**config.mk**
```make
export PLATFORM = ihp-sg13g2
export DESIGN_NAME = midi_fifo_ctrl
export DESIGN_NICKNAME = d
export VERILOG_FILES = /design/src/rtl/midi_fifo_ctrl.sv
export SDC_FILE = /design/constraint.sdc
export NUM_CORES = 1
export LEC_CHECK = 0
export ABC_AREA = 1
export BUFFER_PORTS_ARGS = -buffer_cell sg13g2_buf_4
export CORE_MARGIN = 20
export CORE_UTILIZATION = 50
export CTS_CLUSTER_SIZE = 8
export DETAILED_ROUTE_END_ITERATION = 7
export PLACE_DENSITY = 0.78
export SLEW_MARGIN = 30
export SYNTH_ARGS = -nofsm -noshare
export SYNTH_HDL_FRONTEND = slang
export SYNTH_SLANG_ARGS = --single-unit
export TNS_END_PERCENT = 5
```
**constraint.sdc**
```tcl
create_clock -name clk -period 3.81 [get_ports clk]
set_clock_uncertainty 0.15 [all_clocks]
set_input_delay 0.762 -clock clk [delete_from_list [all_inputs] [get_ports clk]]
set_output_delay 0.762 -clock clk [all_outputs]
set_load 0.05 [all_outputs]
```
**src/rtl/midi_fifo_ctrl.sv**
```systemverilog
// rtl/midi_fifo_ctrl.sv - ring-buffer controller turning a 512x8 dual-port RAM into a byte FIFO
//
// Ports:
//   clk, rst_n                    single clock (also RAM wclk/rclk), synchronous active-low reset
//   flush                         synchronous clear of pointers and output stage (keeps overflow)
//   in_data/in_valid/in_ready     producer side; in_ready low when RAM holds DEPTH bytes
//   out_data/out_valid/out_ready  consumer side; first-word-fall-through output register
//   ram_wdata/ram_waddr/ram_we    RAM write port
//   ram_raddr/ram_re/ram_rdata    RAM read port; rdata valid the cycle after ram_re
//   level                         bytes in RAM not yet fetched (wr_ptr - rd_ptr)
//   overflow/ovf_clr              sticky dropped-push flag and its clear
module midi_fifo_ctrl #(
    parameter int ADDR_W = 9,
    parameter int DATA_W = 8
) (
    input  logic              clk,
    input  logic              rst_n,
    input  logic              flush,
    input  logic [DATA_W-1:0] in_data,
    input  logic              in_valid,
    output logic              in_ready,
    output logic [DATA_W-1:0] out_data,
    output logic              out_valid,
    input  logic              out_ready,
    output logic [DATA_W-1:0] ram_wdata,
    output logic [ADDR_W-1:0] ram_waddr,
    output logic              ram_we,
    output logic [ADDR_W-1:0] ram_raddr,
    output logic              ram_re,
    input  logic [DATA_W-1:0] ram_rdata,
    output logic [ADDR_W:0]   level,
    output logic              overflow,
    input  logic              ovf_clr
);

    // Level value meaning "every RAM entry holds an unfetched byte".
    localparam logic [ADDR_W:0] FULL_LEVEL = {1'b1, {ADDR_W{1'b0}}};
    localparam logic [ADDR_W:0] PTR_ONE    = {{ADDR_W{1'b0}}, 1'b1};

    typedef enum logic [1:0] {
        S_EMPTY = 2'd0,
        S_FETCH = 2'd1,
        S_VALID = 2'd2
    } state_t;

    state_t          state;
    logic [ADDR_W:0] wr_ptr;
    logic [ADDR_W:0] rd_ptr;
    logic            clear;
    logic            has_data;

    // Reset and flush share the same pointer/output-stage clear path.
    assign clear    = ~rst_n | flush;
    assign level    = wr_ptr - rd_ptr;
    assign has_data = (level != '0);
    assign in_ready = (level != FULL_LEVEL);

    assign ram_wdata = in_data;
    assign ram_waddr = wr_ptr[ADDR_W-1:0];
    assign ram_raddr = rd_ptr[ADDR_W-1:0];
    assign ram_we    = in_valid & in_ready & ~clear;

    // Fetch strobe: refill the output register whenever it is (or is about
    // to become) empty and the RAM has a committed byte.
    always_comb begin
        ram_re = 1'b0;
        if (!clear) begin
            case (state)
                S_EMPTY: ram_re = has_data;
                S_VALID: ram_re = out_ready & has_data;
                default: ram_re = 1'b0;
            endcase
        end
    end

    always_ff @(posedge clk) begin
        if (clear) begin
            wr_ptr    <= '0;
            rd_ptr    <= '0;
            state     <= S_EMPTY;
            out_valid <= 1'b0;
            out_data  <= '0;
        end else begin
            if (ram_we) begin
                wr_ptr <= wr_ptr + PTR_ONE;
            end
            if (ram_re) begin
                rd_ptr <= rd_ptr + PTR_ONE;
            end
            case (state)
                S_EMPTY: begin
                    if (ram_re) begin
                        state <= S_FETCH;
                    end
                end
                S_FETCH: begin
                    out_data  <= ram_rdata;
                    out_valid <= 1'b1;
                    state     <= S_VALID;
                end
                S_VALID: begin
                    if (out_ready) begin
                        out_valid <= 1'b0;
                        state     <= ram_re ? S_FETCH : S_EMPTY;
                    end
                end
                default: begin
                    out_valid <= 1'b0;
                    state     <= S_EMPTY;
                end
            endcase
        end
    end

    // Sticky overflow: a set event beats a same-cycle clear; flush leaves it alone.
    always_ff @(posedge clk) begin
        if (!rst_n) begin
            overflow <= 1'b0;
        end else if (in_valid & ~in_ready) begin
            overflow <= 1'b1;
        end else if (ovf_clr) begin
            overflow <= 1'b0;
        end
    end

endmodule

```
## Word level (Yosys, flattened, before mapping)

Index checks and enable logic that the tools add are counted.

| cells by class | value |
|---|---|
| add/subtract/negate cells | 3 |
| eq/ne operators | 5 |
| multiplexer cells | 10 |
| bitwise operators | 9 |
| reduce and logical (&&, ||, !) cells | 5 |

Operators by type and width:

| operator | count |
|---|---|
| adder 10 x 1 -> 10 bit, second input constant | 2 |
| inequality test 10 bit, second input constant | 1 |
| nonzero test 10 bit | 1 |
| subtractor 10 bit | 1 |
| case mux 2 bit (3 select lines) | 1 |
| 2-to-1 mux 1 bit | 5 |
| AND 1 bit | 4 |
| 2-to-1 mux 2 bit | 2 |
| inequality test 2 bit, second input constant | 2 |
| inverter 1 bit | 4 |
| AND reduction 2 bit | 2 |
| case mux 1 bit (3 select lines) | 1 |
| equality test 2 x 1 -> 1 bit, second input constant | 1 |
| equality test 2 bit, second input constant | 1 |
| logical NOT 2 bit | 1 |
| case mux 1 bit (2 select lines) | 1 |
| nonzero test 2 bit | 1 |
| bitwise OR 1 bit | 1 |

| word-level totals | value |
|---|---|
| bits in registers | 32 |
| output and inout bits | 49 |

## Logic depth before layout (Yosys ltp)

Gate-level depths: netlist of run 1.

| logic depth | value |
|---|---|
| depth in word-level cells | 8 |
| depth in mapped cells | 19 |
| gate-level depth less buffers | 19 |

## Worst setup path after synthesis of run 1

Ideal clock, no wire load.

| timing path | value |
|---|---|
| path kind | reg-to-output |
| start | reg rd_ptr[0] |
| end | out ram_we |
| data arrival time | 1820 ps |
| required time | 2898 ps |
| path slack | 1078 ps |
| cell stages (with the launch flop) | 17 |
| path buffers | 0 |
| path through | dfrbpq_1 -> inv_1 -> nor2_2 -> o21ai_1 -> nand2_1 -> nand2_1 -> nand2_2 -> nand3_1 -> nand3_1 -> nand3_1 -> nand3_1 -> nand2_1 -> xnor2_1 -> nor2_2 -> nand2_2 -> nand2_2 -> inv_2 |

| on the way | value |
|---|---|
| cells in the longest elaborated chain, start to end | 4 |

Ends and longest elaborated chain:

| item | RTL line | RTL |
|---|---|---|
| from (decl) | 48 | `logic [ADDR_W:0] rd_ptr;` |
| from (signal assigned) | 88 | `rd_ptr <= rd_ptr + PTR_ONE;` |
| subtractor 10 bit | 54 | `assign level = wr_ptr - rd_ptr;` |
| named net level[8] | 31 | `output logic [ADDR_W:0] level,` |
| inequality test 10 bit | 56 | `assign in_ready = (level != FULL_LEVEL);` |
| AND 1 bit (2 in series) | 61 | `assign ram_we = in_valid & in_ready & ~clear;` |
| to (decl) | 27 | `output logic ram_we,` |

The timed path passes the listed nets, and every way through them passes these cells.

## Worst setup path in the final report of run 1

| timing path | value |
|---|---|
| start | reg rd_ptr[0] |
| end | out ram_we |

| on the way | value |
|---|---|
| cells in the longest elaborated chain, start to end | 4 |

Ends and longest elaborated chain:

| item | RTL line |
|---|---|
| subtractor 10 bit | 54 |
| inequality test 10 bit | 56 |
| AND 1 bit (2 in series) | 61 |

No other way between the ends.

==> results of run 1 <==
## worst min-delay path by stage
stage | to | cells after the start
floorplan | state[1] | 2
global placement | out_valid | 2
detailed placement | out_valid | 2
CTS | out_valid | 2
global route | out_valid | 2
finish | out_valid | 2
## per-stage QoR
step	utilization	hold slack, ns	worst slack, ns
2_1_floorplan	-	0.145	1.08
3_3_place_gp	0.636	0.138	1.21
3_5_place_dp	0.636	0.146	1.10
4_1_cts	0.654	0.157	0.876
5_1_grt	0.654	0.177	0.625
6_report	0.654	0.154	0.856
## placed cells by master (no fill, tap or decap), drive strengths merged
cell / n
nor4: 1
nand2b: 4
nand3b: 1
xnor2: 20
dfrbpq: 32
nor2b: 4
a21oi: 31
xor2: 10
buf: 74
o21ai: 10
nor3: 2
inv: 33
nand2: 49
nand3: 30
nor2: 23
tiehi: 32
## worst reg2reg max path, stage by stage, from the launching register on
cell and delay, ns:
dfrbpq_1 0.29, inv_1 0.08, nor2_2 0.08, o21ai_1 0.10, nand2_1 0.05, nand2_1 0.09, nand2_2 0.05, nand3_1 0.11
nand3_1 0.09, nand3_1 0.11, nand3_1 0.09, nand2_1 0.07, xnor2_1 0.14, nor2_2 0.12, nand2_2 0.14, nand2_2 0.07
buf_1 0.17, nand2_1 0.08, a21oi_1 0.08
## kinds of logic (layout without fill, tap and decap cells)
kind of cell              after synthesis  count (layout)
buffers and inverters                  68             107
xor gates and xnor gates               30              30
and+or+nand+nor                       114             114
DFF                                    32              32
other                                   1              32
AOI/OAI and AO/OA                      41              41
## where the power goes
group          switching [mW]  total [mW]  internal [mW]
registers             0.00163       0.459          0.458
clock network          0.0782       0.165         0.0862
logic                  0.0325      0.0505         0.0179
total                   0.112       0.674          0.562
## layout make-up
cell class                 count  share of cell area
sequential                    32               0.332
timing repair buffer          65               0.183
tie                           32              0.0492
clock buffer                   9              0.0277
multi-input combinational    185               0.370
inverter                      33              0.0388
## layer usage
| layer | GRT usage | vias to the layer above |
|---|---|---|
| Metal3 | 0.0905 | 30 |
| Metal5 | 0 | - |
| Metal2 | 0.186 | 785 |
| Metal1 | - | 1009 |
| Metal4 | 0.000296 | 0 |
## sequential cells by signal (all words and copies together) (netlist names)
signal,cells
out_valid,1
state,2
out_data,8
overflow,1
wr_ptr,10
rd_ptr,10
==> impl_metrics.env, run 1 <==
export IMPL_synth_area_um2=3790
export IMPL_drt_iter0_drc=73
export IMPL_synth_mux_area_fraction=0
export IMPL_grt_overflow_total=0
export IMPL_drive_above_1_share=0.205
export IMPL_cp_num_cells=17
export IMPL_track_usage=0.0661
export IMPL_multi_input_area_um2=1750
export IMPL_totalWireLength_mm=7.40
export IMPL_portBuffers=54
export IMPL_post_cts_setup_buffer_count=0
export IMPL_synth_cell_types=21
export IMPL_worstHoldPathType="register to register"
export IMPL_yosysWarnings=1
export IMPL_slew_headroom=0.887
export IMPL_ir_worst_vdd_mv=2.45
export IMPL_start_util=0.524
export IMPL_status="completed"
export IMPL_die_h_um=127
export IMPL_finalSetupViolations=0
export IMPL_dr_total_vias=1824
export IMPL_rows=22
export IMPL_cts_tree="built"
export IMPL_fin_tns_setup_ns=0
export IMPL_place_congestion=0.500
export IMPL_antenna_found_initial=0
export IMPL_regToRegSetupSlack_ns=1.51
export IMPL_netlist_instances=286
export IMPL_slew_violations=0
export IMPL_yosys_top_cells_count="43 x nand2_1, 32 x buf_1, 32 x dfrbpq_1"
export IMPL_cts_htree_levels=3
export IMPL_fin_crit_sh=0.775
export IMPL_synth_yosys_seq_area_share=0.414
export IMPL_avgSynthCellArea_um2=13.2
export IMPL_ys_ff_latch=32
export IMPL_nWellTaps=0
export IMPL_synth_compound_area_frac=0.0982
export IMPL_worst_pin_slew_ns=0.283
export IMPL_power_uw=674
export IMPL_wl_metal3_mm=2.89
export IMPL_path_cells="inv_1 -> nor2_2 -> o21ai_1 -> nand2_1 -> nand2_1 -> nand2_2 -> nand3_1 -> nand3_1 -> nand3_1 -> nand3_1 -> nand2_1 -> xnor2_1 -> nor2_2 -> nand2_2 -> nand2_2 -> inv_2 -> buf_4"
export IMPL_yosysMostFrequentCell="nand2_1"
export IMPL_place_hpwl_mm=6.01
export IMPL_first_pass_iters=4
export IMPL_cts_root_buffer="buf_4"
export IMPL_critPathMaxStageDelay_ns=0.29
export IMPL_cts_buffers=9
export IMPL_synth_top_cell_area_share=0.414
export IMPL_ctsHoldBuffers=0
export IMPL_fp_dieW_um=127
export IMPL_critPathArrivalTime_ns=2.04
export IMPL_finalInstanceArea_um2=4720
export IMPL_grt_max_degree=9
export IMPL_dieArea_um2=16100
export IMPL_synth_area_leaders="dfrbpq_1 41%, nand2_1 8.2%, xnor2_1 7.7%"
export IMPL_crit_type="register to output pin"
export IMPL_worstSetupEndpointType="output pin"
export IMPL_worstPathRequired_ns=2.90
export IMPL_area_growth_pct=24.7
export IMPL_startpoint="rd_ptr[0]"
export IMPL_regArea_um2=1570
export IMPL_post_cts_resized=0
export IMPL_finalHoldViolations=0
export IMPL_top_layer="Metal4"
export IMPL_grt_pass1_wl_mm=11.8
export IMPL_critical_path_buf_inv_count=3
export IMPL_drv_fanout=0
export IMPL_powerDensity_nw_per_um2=143
export IMPL_crit_fanout=7
export IMPL_yosys_area_top_type="dfrbpq_1"
export IMPL_reg2reg_depth=18
export IMPL_wl_per_cell_um=20.8
export IMPL_placed_cells=347
export IMPL_p_leak_nw=177
export IMPL_yosys_area_share_xor_xnor=0.115
export IMPL_rsz0062_at_grt="false"
export IMPL_cts_buffer_depth=2
export IMPL_cpMostUsedCell="nand3_1"
export IMPL_detail_route_vias_per_cell=5.12
export IMPL_n_fill_cell=404
export IMPL_reg2reg_to="wr_ptr[2]"
export IMPL_drt_antenna_violating_nets=0
export IMPL_clk_latency_ns=0.22
export IMPL_coreArea_um2=7220
export IMPL_period_minus_slack_ns=2.95
export IMPL_synth_ff_type="dfrbpq_1"
export IMPL_min_delay_start="out_valid"
export IMPL_ios=71
export IMPL_critPathCapture="ram_we"
export IMPL_synth_simple_area_share=0.248
export IMPL_n_antenna_cell=0
export IMPL_fin_nets=380
export IMPL_drcViolationCount=0
export IMPL_critPathTopFamily="simple AND/OR/NAND/NOR gates"
export IMPL_wl_metal2_mm=4.40
export IMPL_clock_sinks=32
export IMPL_cp_start_kind="register"
export IMPL_grt_pass1_vias=1871
export IMPL_clk_pin_slew_ns=0.04
export IMPL_placed_area_um2=4590
export IMPL_synth_comb_area_leader="simple AND/OR/NAND/NOR gates"
export IMPL_final_cells=356
export IMPL_max_cap_violations=0
export IMPL_cp_slowest_cell="dfrbpq_1"
export IMPL_r2r_start="rd_ptr[0]"
export IMPL_wl_metal4_um=102
export IMPL_max_freq_mhz=339
(Power assumes the default switching activity.)
==> run 2: changes to the inputs <==
clock period = 2.8 ns   (was 3.81 ns; I/O delays follow)
==> run 2 against run 1 <==
Net effect: flip-flop and latch count did not move; power increased by 36%; combinational power up 42%; highest routed layer unchanged; final area is 1.3% higher; clock power up 35%; setup slack worse by 0.66 ns; critical endpoint is now in_ready; largest power group unchanged; non-clock buffer count is 5 higher; die area is the same; via count decreased by 1.0%; wire length shrank 1.9%.
==> impl_metrics.env, run 2 (synthesis results as in run 1) <==
export IMPL_die_h_um=127
export IMPL_metal4_usage=0.000296
export IMPL_grt_pass1_wl_mm=11.3
export IMPL_nWellTaps=0
export IMPL_rows=22
export IMPL_place_ws_ns=0.343
export IMPL_fin_nets=385
export IMPL_ios=71
export IMPL_cpMostUsedCell="nand3_1"
export IMPL_path_cells="inv_1 -> nor2_2 -> o21ai_1 -> nand2_1 -> nand2_1 -> nand2_2 -> nand3_1 -> nand3_1 -> nand3_1 -> nand3_1 -> nand3_1 -> nand2_1 -> nand2_1 -> nand2_2 -> nand2_2 -> buf_4 -> buf_4"
export IMPL_critPathCapture="in_ready"
export IMPL_rsz0062_at_grt="true"
export IMPL_share_comb_of_total_power=0.078
export IMPL_cts_root_buffer="buf_4"
export IMPL_start_util=0.524
export IMPL_totalWireLength_mm=7.26
export IMPL_critPathArrivalTime_ns=1.89
export IMPL_critPathMaxStageDelay_ns=0.24
export IMPL_critical_path_buf_inv_count=3
export IMPL_cts_buffer_depth=2
export IMPL_clk_latency_ns=0.22
export IMPL_coreArea_um2=7220
export IMPL_top_regs="rd_ptr (10), wr_ptr (10), out_data (8)"
export IMPL_busiest_layer="Metal2"
export IMPL_cts_tree="built"
export IMPL_crit_fanout=8
export IMPL_power_frac_seq=0.680
export IMPL_regToRegSetupSlack_ns=0.70
export IMPL_track_usage=0.0635
export IMPL_startpoint="rd_ptr[0]"
export IMPL_p_leak_nw=177
export IMPL_area_growth_pct=26.2
export IMPL_ctsHoldBuffers=0
export IMPL_antenna_found_initial=0
export IMPL_drv_fanout=0
export IMPL_drt_antenna_violating_nets=0
export IMPL_critPathTopFamily="simple AND/OR/NAND/NOR gates"
export IMPL_status="completed"
export IMPL_worstSetupEndpointType="output pin"
export IMPL_portBuffers=54
export IMPL_drt_iter0_drc=64
export IMPL_place_congestion=0.501
export IMPL_powerDensity_nw_per_um2=192
export IMPL_placed_cells=348
export IMPL_cts_htree_levels=3
export IMPL_crit_type="register to output pin"
export IMPL_final_cells=361
export IMPL_cts_buffers=9
export IMPL_ir_worst_vdd_mv=2.81
export IMPL_grt_use_metal2=0.169
export IMPL_worstPathRequired_ns=2.09
export IMPL_slew_violations=0
export IMPL_n_antenna_cell=0
export IMPL_finalHoldViolations=0
export IMPL_final_cell_mix="63 x buf_4, 43 x nand2_1, 32 x tiehi, 31 x inv_1, 31 x a21oi_1"
export IMPL_clock_sinks=32
export IMPL_cp_slowest_cell="dfrbpq_2"
export IMPL_setup_ws_ns=0.198
export IMPL_holdWs_ns=0.152
export IMPL_reg2reg_depth=19
export IMPL_cp_start_kind="register"
export IMPL_wl_per_cell_um=20.1
export IMPL_p_switching_uw=153
export IMPL_detail_route_vias_per_cell=5.00
export IMPL_worstHoldPathType="register to register"
export IMPL_reg2reg_to="rd_ptr[8]"
export IMPL_drcViolationCount=0
export IMPL_grt_util_metal3=0.0947
export IMPL_grt_pass1_vias=1858
export IMPL_dieArea_um2=16100
export IMPL_dr_total_vias=1805
export IMPL_place_hpwl_mm=5.78
export IMPL_fin_crit_sh=0.929
export IMPL_p_sw_frac=0.166
export IMPL_grt_max_degree=9
export IMPL_grt_overflow_total=0
export IMPL_p_clk_frac=0.242
export IMPL_clk_pin_slew_ns=0.04
export IMPL_drive_above_1_share=0.216
export IMPL_final_common_cell="buf_4"
export IMPL_max_cap_violations=0
export IMPL_slew_headroom=0.885
export IMPL_worst_pin_slew_ns=0.290
export IMPL_max_freq_mhz=384
export IMPL_first_pass_iters=4
export IMPL_r2r_start="rd_ptr[0]"
export IMPL_p_int_uw=767
export IMPL_finalSetupViolations=0
export IMPL_cp_num_cells=17
export IMPL_period_minus_slack_ns=2.60
export IMPL_fp_dieW_um=127
[run 2: power groups by stage]
stage                     combinational, mW  sequential (mW)  clock, mW
after floorplan                      0.0529            0.635          0
after global placement               0.0679            0.631          0
after detailed placement             0.0686            0.632          0
after CTS                            0.0688            0.624      0.231
after global routing                 0.0778            0.625      0.252
final                                0.0715            0.625      0.223
[run 2: metrics by stage]
step	total power [mW]	setup TNS, ns	utilization	area [um2]
floorplan	0.688	0	-	4010
global placement	0.699	0	0.637	4600
global route	0.954	-0.0325	0.662	4780
finish	0.920	0	0.662	4780
detailed placement	0.700	0	0.637	4600
CTS	0.924	0	0.655	4730
[run 2: metal layers]
layer   part of all wire  vias to the layer above  wire length [um]
Metal5                 0                        -                 0
Metal4             0.028                        0               205
Metal3              0.40                       26              2910
Metal2              0.57                      762              4140
Metal1                 -                     1017                 -
[run 2: repair_timing]
item | in CTS | in global routing
resized for setup | 0 | 7
setup buffers | 0 | 4
endpoints found under the setup margin | 0 | 3
[run 2: tightest hold or removal path, cell delays in order (launching register included)]
cell and delay (ns):
dfrbpq_1 0.18, nand2b_1 0.04, a21oi_1 0.05
[run 2: worst min path at each step]
stage / cells after the start / from / slack [ns] / endpoint
after floorplan: 2 / state[1] / 0.15 / state[1]
after global placement: 2 / out_valid / 0.14 / out_valid
after detailed placement: 2 / out_valid / 0.14 / out_valid
after CTS: 2 / out_valid / 0.16 / out_valid
after global routing: 2 / overflow / 0.17 / overflow
final: 2 / overflow / 0.15 / overflow
[run 2: final cells by class]
cell class              instances  area (um2)
flip-flops and latches         32        1570
clock buffers                   9         131
inverters                      33         183
fillers                       389        2440
tie cells                      32         232
repair buffers                 70         916
multi-input cells             185        1750
==> run 3: changes to the inputs <==
CELL_PAD_IN_SITES_DETAIL_PLACEMENT = 0   (was not set)
CELL_PAD_IN_SITES_GLOBAL_PLACEMENT = 1   (was not set)
CORE_UTILIZATION = 39   (was 50)
PLACE_DENSITY = not set   (was 0.78)
PLACE_DENSITY_LB_ADDON = 0.1   (was not set)
TNS_END_PERCENT = not set   (was 5)
==> run 3 against run 2 <==
Net effect: critical path depth is 2 lower; first-iteration DRC count is 11% higher; clock-buffer cell count stayed put; register-to-register slack worse by 0.05 ns; sequential share of layout area is 0.74 points lower; utilization is 14 points lower; power is 0.42% higher; worst hold slack worse by 0.0075 ns; critical endpoint unchanged.
==> impl_metrics.env, run 3 (synthesis results as in run 1) <==
export IMPL_critPathArrivalTime_ns=1.86
export IMPL_place_congestion=0.503
export IMPL_top_regs="rd_ptr (10), wr_ptr (10), out_data (8)"
export IMPL_startpoint="wr_ptr[1]"
export IMPL_status="completed"
export IMPL_crit_fanout=6
export IMPL_grt_overflow_total=0
export IMPL_track_usage=0.0531
export IMPL_powerDensity_nw_per_um2=189
export IMPL_cts_tree="built"
export IMPL_drt_antenna_violating_nets=0
export IMPL_worstPathRequired_ns=2.09
export IMPL_rsz0062_at_grt="false"
export IMPL_crit_type="register to output pin"
export IMPL_p_leak_nw=296
export IMPL_clk_pin_slew_ns=0.04
export IMPL_ir_worst_vdd_mv=2.24
export IMPL_finalInstanceArea_um2=4880
export IMPL_path_cells="nor2_1 -> o21ai_1 -> nand2_1 -> nand2_2 -> nand2_2 -> nand3_1 -> nand3_1 -> nand3_1 -> nand3_1 -> nor2b_2 -> nand2b_1 -> nor2_2 -> nand2_2 -> buf_2 -> buf_4"
export IMPL_placed_area_um2=4620
export IMPL_area_growth_pct=28.8
export IMPL_cp_start_kind="register"
export IMPL_grt_pass1_vias=1818
export IMPL_cts_root_buffer="buf_4"
export IMPL_grt_pass1_wl_mm=11.3
export IMPL_place_hpwl_mm=5.74
export IMPL_critPathMaxStageDelay_ns=0.22
export IMPL_coreArea_um2=9300
export IMPL_drv_fanout=0
export IMPL_ctsHoldBuffers=0
export IMPL_min_delay_start="out_valid"
export IMPL_final_cell_mix="62 x buf_4, 42 x nand2_1, 32 x tiehi, 31 x a21oi_1"
export IMPL_period_minus_slack_ns=2.57
export IMPL_worstHoldPathType="register to register"
export IMPL_start_util=0.407
export IMPL_max_freq_mhz=389
export IMPL_worst_pin_slew_ns=0.206
export IMPL_cts_htree_levels=3
export IMPL_r2r_start="wr_ptr[1]"
export IMPL_fin_tns_setup_ns=0
export IMPL_antenna_found_initial=0
export IMPL_regArea_um2=1570
export IMPL_nWellTaps=0
export IMPL_power_uw=923
export IMPL_cpMostUsedCell="nand3_1"
export IMPL_final_common_cell="buf_4"
export IMPL_die_h_um=139
export IMPL_clock_sinks=32
export IMPL_dieArea_um2=19200
export IMPL_critical_path_buf_inv_count=2
export IMPL_detail_route_vias_per_cell=4.93
export IMPL_slew_headroom=0.918
export IMPL_max_cap_violations=0
export IMPL_portBuffers=54
export IMPL_slew_violations=0
export IMPL_dr_total_vias=1840
export IMPL_cp_slowest_cell="dfrbpq_2"
export IMPL_cts_buffers=9
export IMPL_clk_latency_ns=0.22
export IMPL_critPathTopFamily="simple AND/OR/NAND/NOR gates"
export IMPL_rows=25
export IMPL_ios=71
export IMPL_multi_input_area_um2=1760
export IMPL_drcViolationCount=0
export IMPL_n_antenna_cell=0
export IMPL_n_fill_cell=576
export IMPL_fp_dieW_um=139
export IMPL_finalHoldViolations=0
export IMPL_grt_max_degree=9
export IMPL_drive_above_1_share=0.214
export IMPL_first_pass_iters=4
export IMPL_worstSetupEndpointType="output pin"
export IMPL_final_util=0.525
export IMPL_fin_nets=397
export IMPL_totalWireLength_mm=7.19
export IMPL_cts_buffer_depth=2
export IMPL_finalSetupViolations=0
export IMPL_drt_iter0_drc=71
export IMPL_wl_per_cell_um=19.3
export IMPL_fin_crit_sh=0.919
==> run 3: metrics by stage <==
stage                     worst slack, ns  hold slack [ns]  instances
after floorplan                     0.270            0.145        317
after global placement              0.378            0.139        351
after detailed placement            0.332            0.140        351
after CTS                          0.0798            0.152        360
after global routing              0.00134            0.161        373
final                               0.228            0.144        373
==> run 3: metal layers <==
metal / wire (um) / global-route usage / vias up / share of wire
Metal5: 0 / 0 / - / 0
Metal4: 66 / 0 / 0 / 0.0092
Metal3: 3100 / 0.0837 / 18 / 0.43
Metal2: 4030 / 0.135 / 773 / 0.56
Metal1: - / - / 1049 / -
==> run 3: worst reg2reg max path: cells and delay by family (launching register included) <==
family,cells,stage delay [ns]
and+or+nand+nor,15,1.23
buffers and inverters,3,0.31
DFF,1,0.22
AOI/OAI and AO/OA,1,0.14
==> run 3: what timing repair did <==
item | 4_1_cts | 5_1_grt
setup endpoints to repair | 0 | 3
gates resized for setup | 0 | 8
hold endpoints to repair | 0 | 0
setup buffers | 0 | 13
==> run 3: area by class of cell <==
cell class              count  share of cell area
clock buffers               9              0.0268
tie cells                  32              0.0476
repair buffers             82               0.204
flip-flops and latches     32               0.322
inverters                  33              0.0379
multi-input cells         185               0.361
==> run 3: power breakdown <==
| part | internal (mW) | total (mW) | switching [mW] |
|---|---|---|---|
| clock network | 0.117 | 0.223 | 0.106 |
| registers | 0.623 | 0.624 | 0.00135 |
| logic | 0.0293 | 0.0760 | 0.0466 |
==> run 3: final timing paths <==
kind / endpoint / cells past startpoint / slack [ns]
setup / recovery: in_ready / 15 / 0.23
hold / removal: out_valid / 2 / 0.14
setup reg to reg: wr_ptr[0] / 19 / 0.65
hold reg to reg: out_valid / 2 / 0.14
